===== config.mk =====
export PLATFORM = asap7
export DESIGN_NAME = uart_rx_flat
export DESIGN_NICKNAME = d
export VERILOG_FILES = /design/src/rtl/uart_rx_if.sv /design/src/rtl/uart_rx.sv /design/src/flat_wrapper.sv
export SDC_FILE = /design/constraint.sdc
export NUM_CORES = 1
export LEC_CHECK = 0
export BUFFER_PORTS_ARGS = -buffer_cell BUFx2_ASAP7_75t_R
export CORE_UTILIZATION = 45
export CORNER = TC
export CTS_CLUSTER_SIZE = 30
export DETAILED_ROUTE_END_ITERATION = 12
export GPL_TIMING_DRIVEN = 0
export PLACE_DENSITY = 0.65
export SLEW_MARGIN = 5
export SYNTH_ARGS = -nofsm -noshare
export SYNTH_HDL_FRONTEND = slang
export SYNTH_SLANG_ARGS = --single-unit

===== constraint.sdc =====
# times in ps, capacitances in fF
create_clock -name clk -period 295 [get_ports clk]
set_input_delay 14.75 -clock clk [delete_from_list [all_inputs] [get_ports clk]]
set_output_delay 14.75 -clock clk [all_outputs]
set_load 2 [all_outputs]

===== src/rtl/uart_rx_if.sv =====
// Signal bundle between the UART receiver and the host-side logic.
// The serial line and the consumer's clear strobe flow into the receiver;
// the received byte and its status flags flow back to the host.
interface uart_rx_if;
    logic       rx;
    logic       clear;
    logic [7:0] data;
    logic       busy;
    logic       error;
    logic       new_value;

    // Host side: drives the line and the clear strobe, observes the results.
    modport master (
        output rx,
        output clear,
        input  data,
        input  busy,
        input  error,
        input  new_value
    );

    // Receiver side.
    modport slave (
        input  rx,
        input  clear,
        output data,
        output busy,
        output error,
        output new_value
    );
endinterface


===== src/rtl/uart_rx.sv =====
// 8N1 UART receiver.
// The line is synchronized through two flops and then sampled at the middle
// of each bit. The received byte is presented with sticky new_value and
// framing-error flags that the consumer clears. The receiver re-arms at the
// middle of the stop bit, so a back-to-back start edge is not missed.
module uart_rx #(
    parameter int CLOCK_FREQUENCY = 12000000,
    parameter int BAUD_RATE       = 9600
) (
    input  logic     clk,
    input  logic     rst_n,
    uart_rx_if.slave bus
);
    localparam int CLKS_PER_BIT = CLOCK_FREQUENCY / BAUD_RATE;
    localparam int HALF_BIT     = CLKS_PER_BIT / 2;
    localparam int TW           = $clog2(CLKS_PER_BIT);

    localparam logic [TW-1:0] BIT_LAST  = TW'(CLKS_PER_BIT - 1);
    localparam logic [TW-1:0] HALF_LAST = TW'(HALF_BIT - 1);

    typedef enum logic [1:0] {
        IDLE  = 2'd0,
        START = 2'd1,
        DATA  = 2'd2,
        STOP  = 2'd3
    } state_t;

    logic [1:0]    sync_r;
    state_t        state_r;
    logic [TW-1:0] timer_r;
    logic [2:0]    index_r;
    logic [7:0]    shift_r;
    logic [7:0]    data_r;
    logic          busy_r;
    logic          error_r;
    logic          new_value_r;

    logic          rxs_s;
    state_t        state_nxt_s;
    logic [TW-1:0] timer_nxt_s;
    logic [2:0]    index_nxt_s;
    logic [7:0]    shift_nxt_s;
    logic [7:0]    data_nxt_s;
    logic          busy_nxt_s;
    logic          err_set_s;
    logic          nv_set_s;

    assign rxs_s = sync_r[1];

    // Two-flop synchronizer for the asynchronous serial line; idles high.
    always_ff @(posedge clk or negedge rst_n) begin
        if (!rst_n) begin
            sync_r <= 2'b11;
        end else begin
            sync_r <= {sync_r[0], bus.rx};
        end
    end

    // Frame sequencing: next state, bit timer, bit index, shift register and flag set events.
    always_comb begin
        state_nxt_s = state_r;
        timer_nxt_s = timer_r;
        index_nxt_s = index_r;
        shift_nxt_s = shift_r;
        data_nxt_s  = data_r;
        busy_nxt_s  = busy_r;
        err_set_s   = 1'b0;
        nv_set_s    = 1'b0;
        case (state_r)
            IDLE: begin
                timer_nxt_s = '0;
                if (!rxs_s) begin
                    state_nxt_s = START;
                    busy_nxt_s  = 1'b1;
                end else begin
                    busy_nxt_s  = 1'b0;
                end
            end
            START: begin
                if (timer_r == HALF_LAST) begin
                    timer_nxt_s = '0;
                    if (!rxs_s) begin
                        state_nxt_s = DATA;
                        index_nxt_s = 3'd0;
                    end else begin
                        // Line went back high before mid start bit: spurious edge.
                        state_nxt_s = IDLE;
                        busy_nxt_s  = 1'b0;
                    end
                end else begin
                    timer_nxt_s = timer_r + TW'(1);
                end
            end
            DATA: begin
                if (timer_r == BIT_LAST) begin
                    timer_nxt_s          = '0;
                    shift_nxt_s[index_r] = rxs_s;
                    if (index_r == 3'd7) begin
                        state_nxt_s = STOP;
                    end else begin
                        index_nxt_s = index_r + 3'd1;
                    end
                end else begin
                    timer_nxt_s = timer_r + TW'(1);
                end
            end
            STOP: begin
                if (timer_r == BIT_LAST) begin
                    // Leave at mid stop bit so an immediately following start edge is caught.
                    timer_nxt_s = '0;
                    state_nxt_s = IDLE;
                    busy_nxt_s  = 1'b0;
                    if (rxs_s) begin
                        data_nxt_s = shift_r;
                        nv_set_s   = 1'b1;
                    end else begin
                        err_set_s  = 1'b1;
                    end
                end else begin
                    timer_nxt_s = timer_r + TW'(1);
                end
            end
            default: begin
                state_nxt_s = IDLE;
                timer_nxt_s = '0;
                busy_nxt_s  = 1'b0;
            end
        endcase
    end

    // State register and receive datapath registers.
    always_ff @(posedge clk or negedge rst_n) begin
        if (!rst_n) begin
            state_r <= IDLE;
            timer_r <= '0;
            index_r <= 3'd0;
            shift_r <= 8'h00;
            data_r  <= 8'h00;
            busy_r  <= 1'b0;
        end else begin
            state_r <= state_nxt_s;
            timer_r <= timer_nxt_s;
            index_r <= index_nxt_s;
            shift_r <= shift_nxt_s;
            data_r  <= data_nxt_s;
            busy_r  <= busy_nxt_s;
        end
    end

    // Sticky status flags: a set event in the same cycle as clear takes priority.
    always_ff @(posedge clk or negedge rst_n) begin
        if (!rst_n) begin
            new_value_r <= 1'b0;
            error_r     <= 1'b0;
        end else begin
            if (nv_set_s) begin
                new_value_r <= 1'b1;
            end else if (bus.clear) begin
                new_value_r <= 1'b0;
            end else begin
                new_value_r <= new_value_r;
            end
            if (err_set_s) begin
                error_r <= 1'b1;
            end else if (bus.clear) begin
                error_r <= 1'b0;
            end else begin
                error_r <= error_r;
            end
        end
    end

    assign bus.data      = data_r;
    assign bus.busy      = busy_r;
    assign bus.error     = error_r;
    assign bus.new_value = new_value_r;
endmodule


===== src/flat_wrapper.sv =====
// flat-port wrapper written by rule: the top's interface ports become plain ports
module uart_rx_flat 
#(
    parameter int CLOCK_FREQUENCY = 12000000,
    parameter int BAUD_RATE       = 9600
)
  (clk, rst_n, bus_rx, bus_clear, bus_data, bus_busy, bus_error, bus_new_value);
  uart_rx_if bus_i ();
  input  logic clk;
  input  logic rst_n;
  input wire logic [$bits(bus_i.rx)-1:0] bus_rx;
  input wire logic [$bits(bus_i.clear)-1:0] bus_clear;
  output wire logic [$bits(bus_i.data)-1:0] bus_data;
  output wire logic [$bits(bus_i.busy)-1:0] bus_busy;
  output wire logic [$bits(bus_i.error)-1:0] bus_error;
  output wire logic [$bits(bus_i.new_value)-1:0] bus_new_value;
  assign bus_i.rx = bus_rx;
  assign bus_i.clear = bus_clear;
  assign bus_data = bus_i.data;
  assign bus_busy = bus_i.busy;
  assign bus_error = bus_i.error;
  assign bus_new_value = bus_i.new_value;
  uart_rx #(.CLOCK_FREQUENCY(CLOCK_FREQUENCY), .BAUD_RATE(BAUD_RATE)) u_core (.clk(clk), .rst_n(rst_n), .bus(bus_i));
endmodule

Word-level counts from Yosys, hierarchy flattened --
Index checks and enable logic that the tools add are counted.
Storage, ports and cells: bits in registers 37, bits in latches 0, bits in writable memories 0, bits in read-only memories 0, output and inout port bits 11, logic and storage cells 70, memories 0
Operators by class: add/subtract/negate cells 2, $mul 0, div/mod/pow operators 0, order comparisons 2, eq/ne operators 14, shift operators 0, mux-type cells 31, bitwise logic cells 0, reduce and logical (&&, ||, !) cells 12
Operators with widths (number):
- 11-bit one-hot mux with 3 select lines | 1
- 11-bit 2-to-1 mux | 2
- 1-bit 2-to-1 mux | 13
- 2-bit 2-to-1 mux | 6
- 3-bit 2-to-1 mux | 4
- 11-bit by 1-bit adder with 11-bit output, second input constant | 1
- 11-bit by 10-bit == test with 1-bit output, second input constant | 1
- 11-bit == test, second input constant | 1
- 2-bit by 1-bit inequality test with 1-bit output, second input constant | 5
- 5-bit AND reduction | 2
- 8-bit bitwise mux | 1
- 2-bit one-hot mux with 4 select lines | 1
- 2-bit inequality test, second input constant | 3
- 3-bit one-hot mux with 2 select lines | 1
- 2-bit nonzero test | 3
- 2-bit == test, second input constant | 2
- 3-bit by 4-bit less-than comparator with 1-bit output, second input constant | 1
- 4-bit AND reduction | 1
- 3-bit by 1-bit adder with 3-bit output, second input constant | 1
- 1-bit demux with 3-bit select | 1
- 3-bit == test, second input constant | 1
- 3-bit by 1-bit greater-or-equal comparator with 1-bit output, second input constant | 1
- 1-bit one-hot mux with 3 select lines | 1
- 3-bit AND reduction | 1
- other kinds (6) | 6

Logic depth before layout (Yosys ltp) --
Gate-level depths: netlist of the first run.
depth in word-level cells 5, depth in mapped cells 8, gate-level depth less buffers 5

Worst setup path before layout of the first run --
Ideal clock, no wire load.
kind register to register, from register u_core.timer_r[0], to register u_core.timer_r[10], library setup time 18.5 ps, arrival 277.8 ps, slack -1.3 ps, stages on the path, launching flop included 7, buffers on the path 1, period minus slack after synthesis 296.3 ps, path through DFFASRHQNx1 BUFx6f OR5x1 OR4x1 OR3x1 XOR2x2 AND2x4
On the way: word-level cells in the longest chain between the ends 3, elaborated cells between the ends (all ways) 6, those cells by class 1 x add/sub; 2 x eq/ne; 3 x mux
RTL lines:
- from (decl) | line uart_rx.sv:30 | logic [TW-1:0] timer_r;
- from (signal assigned) | line uart_rx.sv:142 | timer_r <= timer_nxt_s;
- 11-bit by 1-bit adder with 11-bit output, or another cell as far along | line uart_rx.sv:91, uart_rx.sv:104, uart_rx.sv:120
- 11-bit 2-to-1 mux, on equally long branches | line uart_rx.sv:80, uart_rx.sv:95, uart_rx.sv:108
- 11-bit one-hot mux with 3 select lines * | line uart_rx.sv:69 | case (state_r)
- via u_core.timer_nxt_s[10] | line uart_rx.sv:40 | logic [TW-1:0] timer_nxt_s;
Mark *: on every way through the listed nets, which the timed path passes. The rest lies on a longest branch. A chain may end at the register's enable or synchronous reset.

Final worst setup path of the first run --
Ends and elaborated chain as after synthesis.

==> impl_metrics.ini, run 1 <==
[sta]
fin_crit_sh_pct = 98.08
skew_ps = 5.642
relSlewSlack_pct = 49.53
finalHoldViolCount = 0
final_max_slew_viol_count = 0
fin_hold_ws_ps = 1.333
max_freq_mhz = 3456
rsz0062_at_grt = false
period_needed_ps = 289.3
tightest_slew_ps = 161.5
setup_violations = 0

[layout]
antenna_cells = 0
drive_above_1_share_pct = 29.07
fin_cells = 314
area_delta_synth_final_pct = 21.40
nNetsFinal = 261
design_area_um2 = 33.75
final_cell_mix = DFFASRHQNx1 (37), TIEHIx1 (37), BUFx2 (32)

[power]
ir_drop_v = 0.002259
p_leak_uw = 0.02693
p_sw_share_pct = 31.98
power.share.clock_pct = 46.0
p_switching_uw = 57.24
power_frac_seq_pct = 48.6
combPwrFrac_pct = 5.4
p_per_area_nw_per_um2 = 5303
intPower_uw = 121.7

[route]
dr_wl_m3_um = 241
drc = 0
wl_um = 458
dr_wl_m4_um = 26
wl_per_cell_um = 1.459
via_per_inst = 6.013
postRouteAntennaNets = 0
dr.pass1.iters = 3
m2Wirelength_um = 179
highest_layer = M5
drt_iter0_drc = 21
vias = 1888

[global_route]
grt_pass1_vias = 1800
grt_usage_pct = 6.053
grt_pass1_wl_um = 775
grt_overflow = 0
grt_max_degree = 38

[place]
placed_area_um2 = 32.03
port_buffers = 14
place_congestion = 0.5188
hpwl_um = 330.8
dp.cells = 294

[clock_tree]
cts.path.max_buffers = 2
h-tree-depth = 2
cts.clk_slew.worst_paths_ps = 35
worstSkewPairLatency_ps = 53
cts_tree = built
cts_buffers = 5
clock-sinks = 37
cts_root_buf = BUFx2

[critical_path]
startpoint = u_core.timer_r[0]
critPathKind = flop to flop
setup.worst_path.end_class = flop
crit-reg2reg-launch = u_core.timer_r[0]
start_kind = flop
critPathArrivalTime_ps = 325
crit_required_ps = 330
critPathMaxFanout = 6

[min_path]
hp-class = input port to asynchronous set/reset pin

[yosys]
synth_compound_gate_area_share_pct = 15.47
yosysSeqAreaShare_pct = 50.45
synthesis.area_um2 = 27.80
synthSimpleGateAreaFrac_pct = 26.59
synthDistinctLibCells = 30
synthAdderAreaFrac_pct = 0
yosys_warnings = 1
synth_cells = 188
synth_xor_area_share_pct = 1.154
synth_comb_area_leader = simple AND/OR/NAND/NOR gates
syn_area_per_cell_um2 = 0.1479
ys_seq_elements = 37

[outcome]
status = finished clean

[die]
fp.dieH_um = 9.860
start_util_pct = 46.97
die_w_um = 9.860
design.core.area_um2 = 59.19
dieArea_um2 = 97.22
ios = 15
rows = 28

[flow_run]
drv_cap = 0
## path summary, 6_finish.rpt
kind / slack [ps] / cells past startpoint / to
hold reg to reg: 47 / 1 / u_core.sync_r[1]
max in group asynchronous: 221 / 2 / u_core.sync_r[1]
setup reg to reg: 6 / 6 / u_core.timer_r[10]
min in group clk: 7 / 4 / u_core.sync_r[0]
hold / removal: 1 / 2 / u_core.timer_r[0]
setup / recovery: 6 / 6 / u_core.timer_r[10]
## cells in the mapped netlist
cell type / count / area (um^2)
OR4x1: 4 / 0.4082
OAI21x1: 5 / 0.5832
AND2x2: 9 / 0.7873
OR2x2: 3 / 0.2624
AO21x1: 9 / 0.7873
INVx2: 1 / 0.05832
OA211x2: 1 / 0.1166
AND4x1: 5 / 0.5103
AND5x1: 5 / 0.5832
OR3x1: 7 / 0.6124
BUFx6f: 1 / 0.1458
NOR2x1: 6 / 0.5249
OA31x2: 1 / 0.2187
OA22x2: 1 / 0.1458
AO32x1: 1 / 0.1166
OR5x1: 5 / 0.5832
INVx1: 21 / 0.9185
XOR2x2: 2 / 0.3208
DFFASRHQNx1: 37 / 14.03
AOI21x1: 4 / 0.4666
AND2x4: 1 / 0.1458
AND3x1: 11 / 0.9623
NAND2x1: 23 / 2.012
AOI221x1: 1 / 0.2041
TIEHIx1: 1 / 0.04374
AOI22x1: 1 / 0.1458
OAI22x1: 2 / 0.2916
BUFx3: 1 / 0.08748
BUFx2: 7 / 0.5103
OA21x2: 12 / 1.225
## routing by layer
| metal | global-route usage (%) | vias up |
|---|---|---|
| M1 | - | 746 |
| M2 | 12.32 | 1073 |
| M3 | 13.26 | 56 |
| M4 | 1.956 | 13 |
| M5 | 1.735 | 0 |
| M6 | 0 | 0 |
| M7 | 0 | - |
## power groups by stage
| stage | Clock (uW) | Sequential, uW | Combinational [uW] |
|---|---|---|---|
| after floorplan | 0 | 90.1 | 4.55 |
| after global placement | 0 | 90.2 | 8.25 |
| after detailed placement | 0 | 90.3 | 8.31 |
| after CTS | 83.5 | 87.0 | 9.63 |
| after global routing | 88.1 | 86.9 | 10.6 |
| final | 82.3 | 87.0 | 9.64 |
## logic make-up (layout without fill, tap and decap cells)
| logic type | Yosys count | in the layout |
|---|---|---|
| AND/OR/NAND/NOR | 79 | 79 |
| AO/OA/AOI/OAI | 38 | 38 |
| flip-flops | 37 | 37 |
| buffers and inverters | 31 | 65 |
| XOR/XNOR | 2 | 2 |
| other | 1 | 37 |
## final cells by class
| class | instances | area, um^2 |
|---|---|---|
| sequential | 37 | 14.03 |
| buffer | 8 | 0.6707 |
| fill | 359 | 25.44 |
| inverter | 22 | 0.9769 |
| multi-input combinational | 119 | 12.07 |
| tap | 56 | 1.633 |
| clock buffer | 7 | 0.6124 |
| clock inverter | 1 | 0.07290 |
| tie | 37 | 1.618 |
| timing repair buffer | 27 | 2.070 |
## registers in the layout, summed over array words and instances, names as in the netlist
register / cells
u_core.bus.error: 1
u_core.shift_r: 8
u_core.index_r: 3
u_core.bus.busy: 1
u_core.timer_r: 11
u_core.bus.new_value: 1
u_core.bus.data: 8
u_core.state_r: 2
u_core.sync_r: 2
## through the flow
| step | TNS, ps | power [uW] | util (%) | setup WS (ps) |
|---|---|---|---|---|
| after CTS | 0 | 180.2 | 56.31 | 2.209 |
| after global routing | 0 | 185.6 | 57.02 | 1.706 |
| final | 0 | 179.0 | 57.02 | 5.677 |
| after floorplan | 0 | 94.68 | - | 2.984 |
| after detailed placement | -8.745 | 98.57 | 54.11 | -8.745 |
| after global placement | -6.170 | 98.50 | 54.11 | -6.170 |
## worst max-delay path, cell delays in order (launching register included)
cell and delay [ps]:
DFFASRHQNx1 66, BUFx6f 24, OR5x1 50, OR4x1 39, OR3x1 36, XOR2x2 37
AND2x4 18
## repair_timing
| action | CTS | global route |
|---|---|---|
| hold endpoints to repair | 38 | 0 |
| hold buffers | 6 | 0 |
| gates resized for setup | 0 | 2 |
| setup buffers | 3 | 4 |
| setup endpoints to repair | 10 | 9 |
| pin swaps | 2 | 0 |
Power figures use the tool's default switching activity.
==> run 2, diff against run 1 <==
Settings changed: CTS_BUF_LIST from default to BUFx4_ASAP7_75t_R BUFx8_ASAP7_75t_R BUFx16f_ASAP7_75t_R, MAX_ROUTING_LAYER from default to M5.
==> run 2 against run 1 <==
  * Sequential power is 0.5% higher
  * Die area is the same
  * Global-route usage is 1.9 points higher
  * Cell count grew 0.32%
  * Clock skew decreased by 2.0 ps
  * Largest cell class unchanged
==> impl_metrics.ini, run 2 (synthesized netlist as in run 1, its figures left out) <==
[sta]
max_freq_mhz = 3460
setup_tns_ps = 0
skew_ps = 3.647
fin_crit_sh_pct = 97.96
setup_violations = 0
finalHoldViolCount = 0
relSlewSlack_pct = 49.61
tightest_slew_ps = 161.2
final_max_slew_viol_count = 0
period_needed_ps = 289.0
rsz0062_at_grt = false
fin_hold_ws_ps = 0.3445

[route]
m2Wirelength_um = 181
drc = 0
dr.pass1.iters = 3
dr_wl_m3_um = 249
wl_per_cell_um = 1.476
via_per_inst = 5.930
drt_iter0_drc = 20
dr_wl_m4_um = 24
wl_um = 465
postRouteAntennaNets = 0
vias = 1868

[layout]
nNetsFinal = 262
final_cell_mix = DFFASRHQNx1 (37), TIEHIx1 (37), BUFx2 (26)
area_delta_synth_final_pct = 22.13
drive_above_1_share_pct = 28.96
largest_reg_flops = 11
antenna_cells = 0
top_register = u_core.timer_r
post-route-util_pct = 57.36
design_area_um2 = 33.96

[clock_tree]
cts.clk_slew.worst_paths_ps = 24
cts_root_buf = BUFx4
clock-sinks = 37
worstSkewPairLatency_ps = 55
cts_tree = built
cts_buffers = 5
h-tree-depth = 2
cts.path.max_buffers = 2

[power]
power.total_uw = 196.2
p_per_area_nw_per_um2 = 5778
ir_drop_v = 0.002462
p_leak_uw = 0.02739

[place]
place_congestion = 0.5230
port_buffers = 14
placed_area_um2 = 32.03
hpwl_um = 330.8

[critical_path]
start_kind = flop
r2r_cells = 5
critPathKind = flop to flop
critPathArrivalTime_ps = 328
critPathMaxFanout = 4
crit-reg2reg-launch = u_core.timer_r[3]
setup.worst_path.end_class = flop
reg2reg_setup_slack_ps = 6
crit_required_ps = 334
r2r_end = u_core.timer_r[10]

[die]
design.core.area_um2 = 59.19
fp.dieH_um = 9.860
ios = 15
start_util_pct = 46.97
dieArea_um2 = 97.22
die_w_um = 9.860
rows = 28

[flow_run]
drv_cap = 0

[global_route]
grt_pass1_wl_um = 778
grt_usage_pct = 7.921
grt_overflow = 0
grt_pass1_vias = 1769
grt_max_degree = 38

[outcome]
status = finished clean

[min_path]
hp-class = input port to asynchronous set/reset pin
[run 2: changes by cell type in the layout (fill, tap and decap cells not counted)]
cell / previous run / this run
BUFx4: 0 / 6
NAND2x2: 1 / 0
BUFx2: 32 / 26
BUFx3: 8 / 9
NAND2x1: 22 / 23
[run 2: through the flow]
step | instances | setup slack [ps]
after floorplan | 224 | 2.984
after global placement | 294 | -6.198
after detailed placement | 294 | -8.773
after CTS | 309 | 0.5436
after global routing | 315 | 1.012
final | 315 | 6.006
[run 2: worst max-delay path by stage]
stage                                 start                  to  slack (ps)  cells past startpoint
after floorplan           u_core.timer_r[1]  u_core.timer_r[10]           3                      5
after global placement    u_core.timer_r[1]  u_core.timer_r[10]          -6                      5
after detailed placement  u_core.timer_r[1]  u_core.timer_r[10]          -9                      5
after CTS                 u_core.timer_r[0]  u_core.timer_r[10]         0.5                      6
after global routing      u_core.timer_r[3]  u_core.timer_r[10]           1                      5
final                     u_core.timer_r[3]  u_core.timer_r[10]           6                      5
[run 2: critical path, stage by stage, from the launching register on]
cell	delay, ps
DFFASRHQNx1	74
OR5x1	57
OR4x1	48
OR3x1	38
XOR2x2	36
AND2x4	18
[run 2: final cells by class]
class	instances	area, um^2
Fill cell	357	25.24
Sequential cell	37	14.03
Multi-Input combinational cell	119	12.01
Timing Repair Buffer	28	2.158
Tap cell	56	1.633
Tie cell	37	1.618
Inverter	22	0.9769
Clock buffer	7	0.7873
Buffer	8	0.6707
Clock inverter	1	0.07290
[run 2: layer usage]
layer / GRT usage (%) / part of all wire (%) / vias up
M1: - / - / 748
M2: 12.55 / 39 / 1056
M3: 13.26 / 54 / 51
M4: 1.956 / 5.2 / 13
M5: 1.648 / 1.9 / 0
M6: - / 0 / 0
M7: - / 0 / -
[run 2: repair_timing]
| item | 4_1_cts | 5_1_grt |
|---|---|---|
| setup endpoints to repair | 9 | 7 |
| pin swaps | 4 | 3 |
| setup buffers | 2 | 6 |
| gates cloned | 0 | 0 |
| endpoints found under the hold margin | 38 | 0 |
| resized for setup | 0 | 1 |
| hold buffers | 6 | 0 |
[run 2: power by group]
group          switching, uW  total, uW  internal (uW)
sequential             0.568       87.4           86.8
combinational           7.61       9.62           1.98
clock                   49.9       99.2           49.3
total                   58.1        196            138
==> run 3, diff against run 2 <==
Settings changed: CORE_UTILIZATION 45 to 40, PLACE_DENSITY 0.65 to 0.59.
==> run 3 against run 2 <==
  * Design area increased by 0.30%
  * Clock power about the same
  * Sequential share of layout area shrank 0.12 points
  * Maximum frequency hardly changed
  * Highest routed layer unchanged
  * Register-to-register slack about the same
  * Setup slack worse by 0.072 ps
==> impl_metrics.ini, run 3 (synthesized netlist as in run 1, its figures left out) <==
[die]
start_util_pct = 41.55
dieArea_um2 = 106.9
fp.dieH_um = 10.34
ios = 15
design.core.area_um2 = 66.92
die_w_um = 10.34
rows = 30

[flow_run]
drv_cap = 0

[global_route]
grt_overflow = 0
grt_pass1_vias = 1743
grt_max_degree = 38
grt_pass1_wl_um = 798
use_m2_pct = 12.48
grt_usage_pct = 7.492
grt.busiest_layer = M2
gr-usage-m3_pct = 12.02
m4_usage_pct = 1.722

[layout]
drive_above_1_share_pct = 28.96
top_register = u_core.timer_r
final_cell_mix = DFFASRHQNx1 (37), TIEHIx1 (37), BUFx2 (27)
nNetsFinal = 262
area_delta_synth_final_pct = 22.50
design_area_um2 = 34.06
largest_reg_flops = 11
antenna_cells = 0
post-route-util_pct = 50.89
nFillCells = 362

[critical_path]
critPathMaxFanout = 7
crit_required_ps = 334
start_kind = flop
critPathArrivalTime_ps = 328
setup.worst_path.end_class = flop
critPathKind = flop to flop

[sta]
fin_crit_sh_pct = 97.99
skew_ps = 3.281
setup_tns_ps = 0
period_needed_ps = 289.1
setup_violations = 0
relSlewSlack_pct = 49.18
tightest_slew_ps = 162.6
finalHoldViolCount = 0
max_freq_mhz = 3459
rsz0062_at_grt = false
final_max_slew_viol_count = 0

[clock_tree]
clock-sinks = 37
cts_root_buf = BUFx4
cts.path.max_buffers = 2
cts_buffers = 5
cts-resized-gates = 0
h-tree-depth = 2
worstSkewPairLatency_ps = 55
cts.clk_slew.worst_paths_ps = 23
cts_tree = built

[power]
power.share.clock_pct = 50.5
power_frac_seq_pct = 44.6
p_sw_share_pct = 29.59
p_switching_uw = 58.06
power.total_uw = 196.2
intPower_uw = 138.1
p_per_area_nw_per_um2 = 5761
p_leak_uw = 0.02731
ir_drop_v = 0.002292
combPwrFrac_pct = 4.9

[route]
via_per_inst = 5.947
drc = 0
postRouteAntennaNets = 0
vias = 1897
drt_iter0_drc = 44
dr.pass1.iters = 3
wl_um = 475
wl_per_cell_um = 1.489

[min_path]
hp-class = input port to asynchronous set/reset pin

[place]
hpwl_um = 332.3
place_congestion = 0.5190
port_buffers = 14
placed_area_um2 = 32.15

[outcome]
status = finished clean
## run 3: changes by cell type in the layout (fill, tap and decap cells not counted)
cell	previous run	this run
BUFx2	26	27
BUFx3	9	8
## run 3: path summary, 6_finish.rpt
check                             startpoint                 end  slack (ps)  cells past startpoint
max                        u_core.timer_r[0]  u_core.timer_r[10]           6                      6
max in group asynchronous              rst_n    u_core.sync_r[0]         222                      2
min in group clk                      bus_rx    u_core.sync_r[0]           8                      4
min                                    rst_n  u_core.bus.data[2]           2                      2
max reg2reg                u_core.timer_r[0]  u_core.timer_r[10]           6                      6
min reg2reg                 u_core.sync_r[0]    u_core.sync_r[1]          46                      1
## run 3: final cells by class
cell class                      count  area, um^2  share of cell area [%]
Multi-Input combinational cell    119       12.01                   35.27
Buffer                              8      0.6561                   1.926
Sequential cell                    37       14.03                   41.18
Clock buffer                        7      0.7873                   2.312
Tie cell                           37       1.618                   4.752
Timing Repair Buffer               28       2.158                   6.336
Tap cell                           60       1.750                   5.137
Inverter                           22      0.9769                   2.868
Clock inverter                      1     0.07290                  0.2140
## run 3: layer usage
metal / routed length (um) / vias up
M1: - / 748
M2: 189 / 1077
M3: 251 / 60
M4: 23 / 12
M5: 11 / 0
M6: 0 / 0
M7: 0 / -
## run 3: power by group through the flow
stage | logic (uW) | registers (uW) | clock network (uW)
3_3_place_gp | 8.27 | 90.2 | 0
3_5_place_dp | 8.33 | 90.3 | 0
5_1_grt | 10.6 | 87.4 | 105
2_1_floorplan | 4.55 | 90.1 | 0
6_report | 9.66 | 87.4 | 99.1
4_1_cts | 9.64 | 87.4 | 101
## run 3: repair_timing
action                                  in CTS  in global routing
setup buffers                                2                  6
hold buffers                                 6                  0
pin swaps                                    2                  3
endpoints found under the setup margin      10                  5
hold endpoints to repair                    38                  0
## run 3: critical path, stage by stage, from the launching register on
cell         delay, ps
DFFASRHQNx1         63
BUFx6f              25
OR5x1               44
OR4x1               50
OR3x1               36
XOR2x2              36
AND2x4              18
## run 3: stage by stage
step	worst slack (ps)	hold slack (ps)	instances
3_5_place_dp	-7.145	20.34	298
4_1_cts	1.382	3.636	313
5_1_grt	0.04285	7.653	319
6_report	5.935	1.683	319
3_3_place_gp	-5.836	20.26	298
2_1_floorplan	2.984	-11.92	224
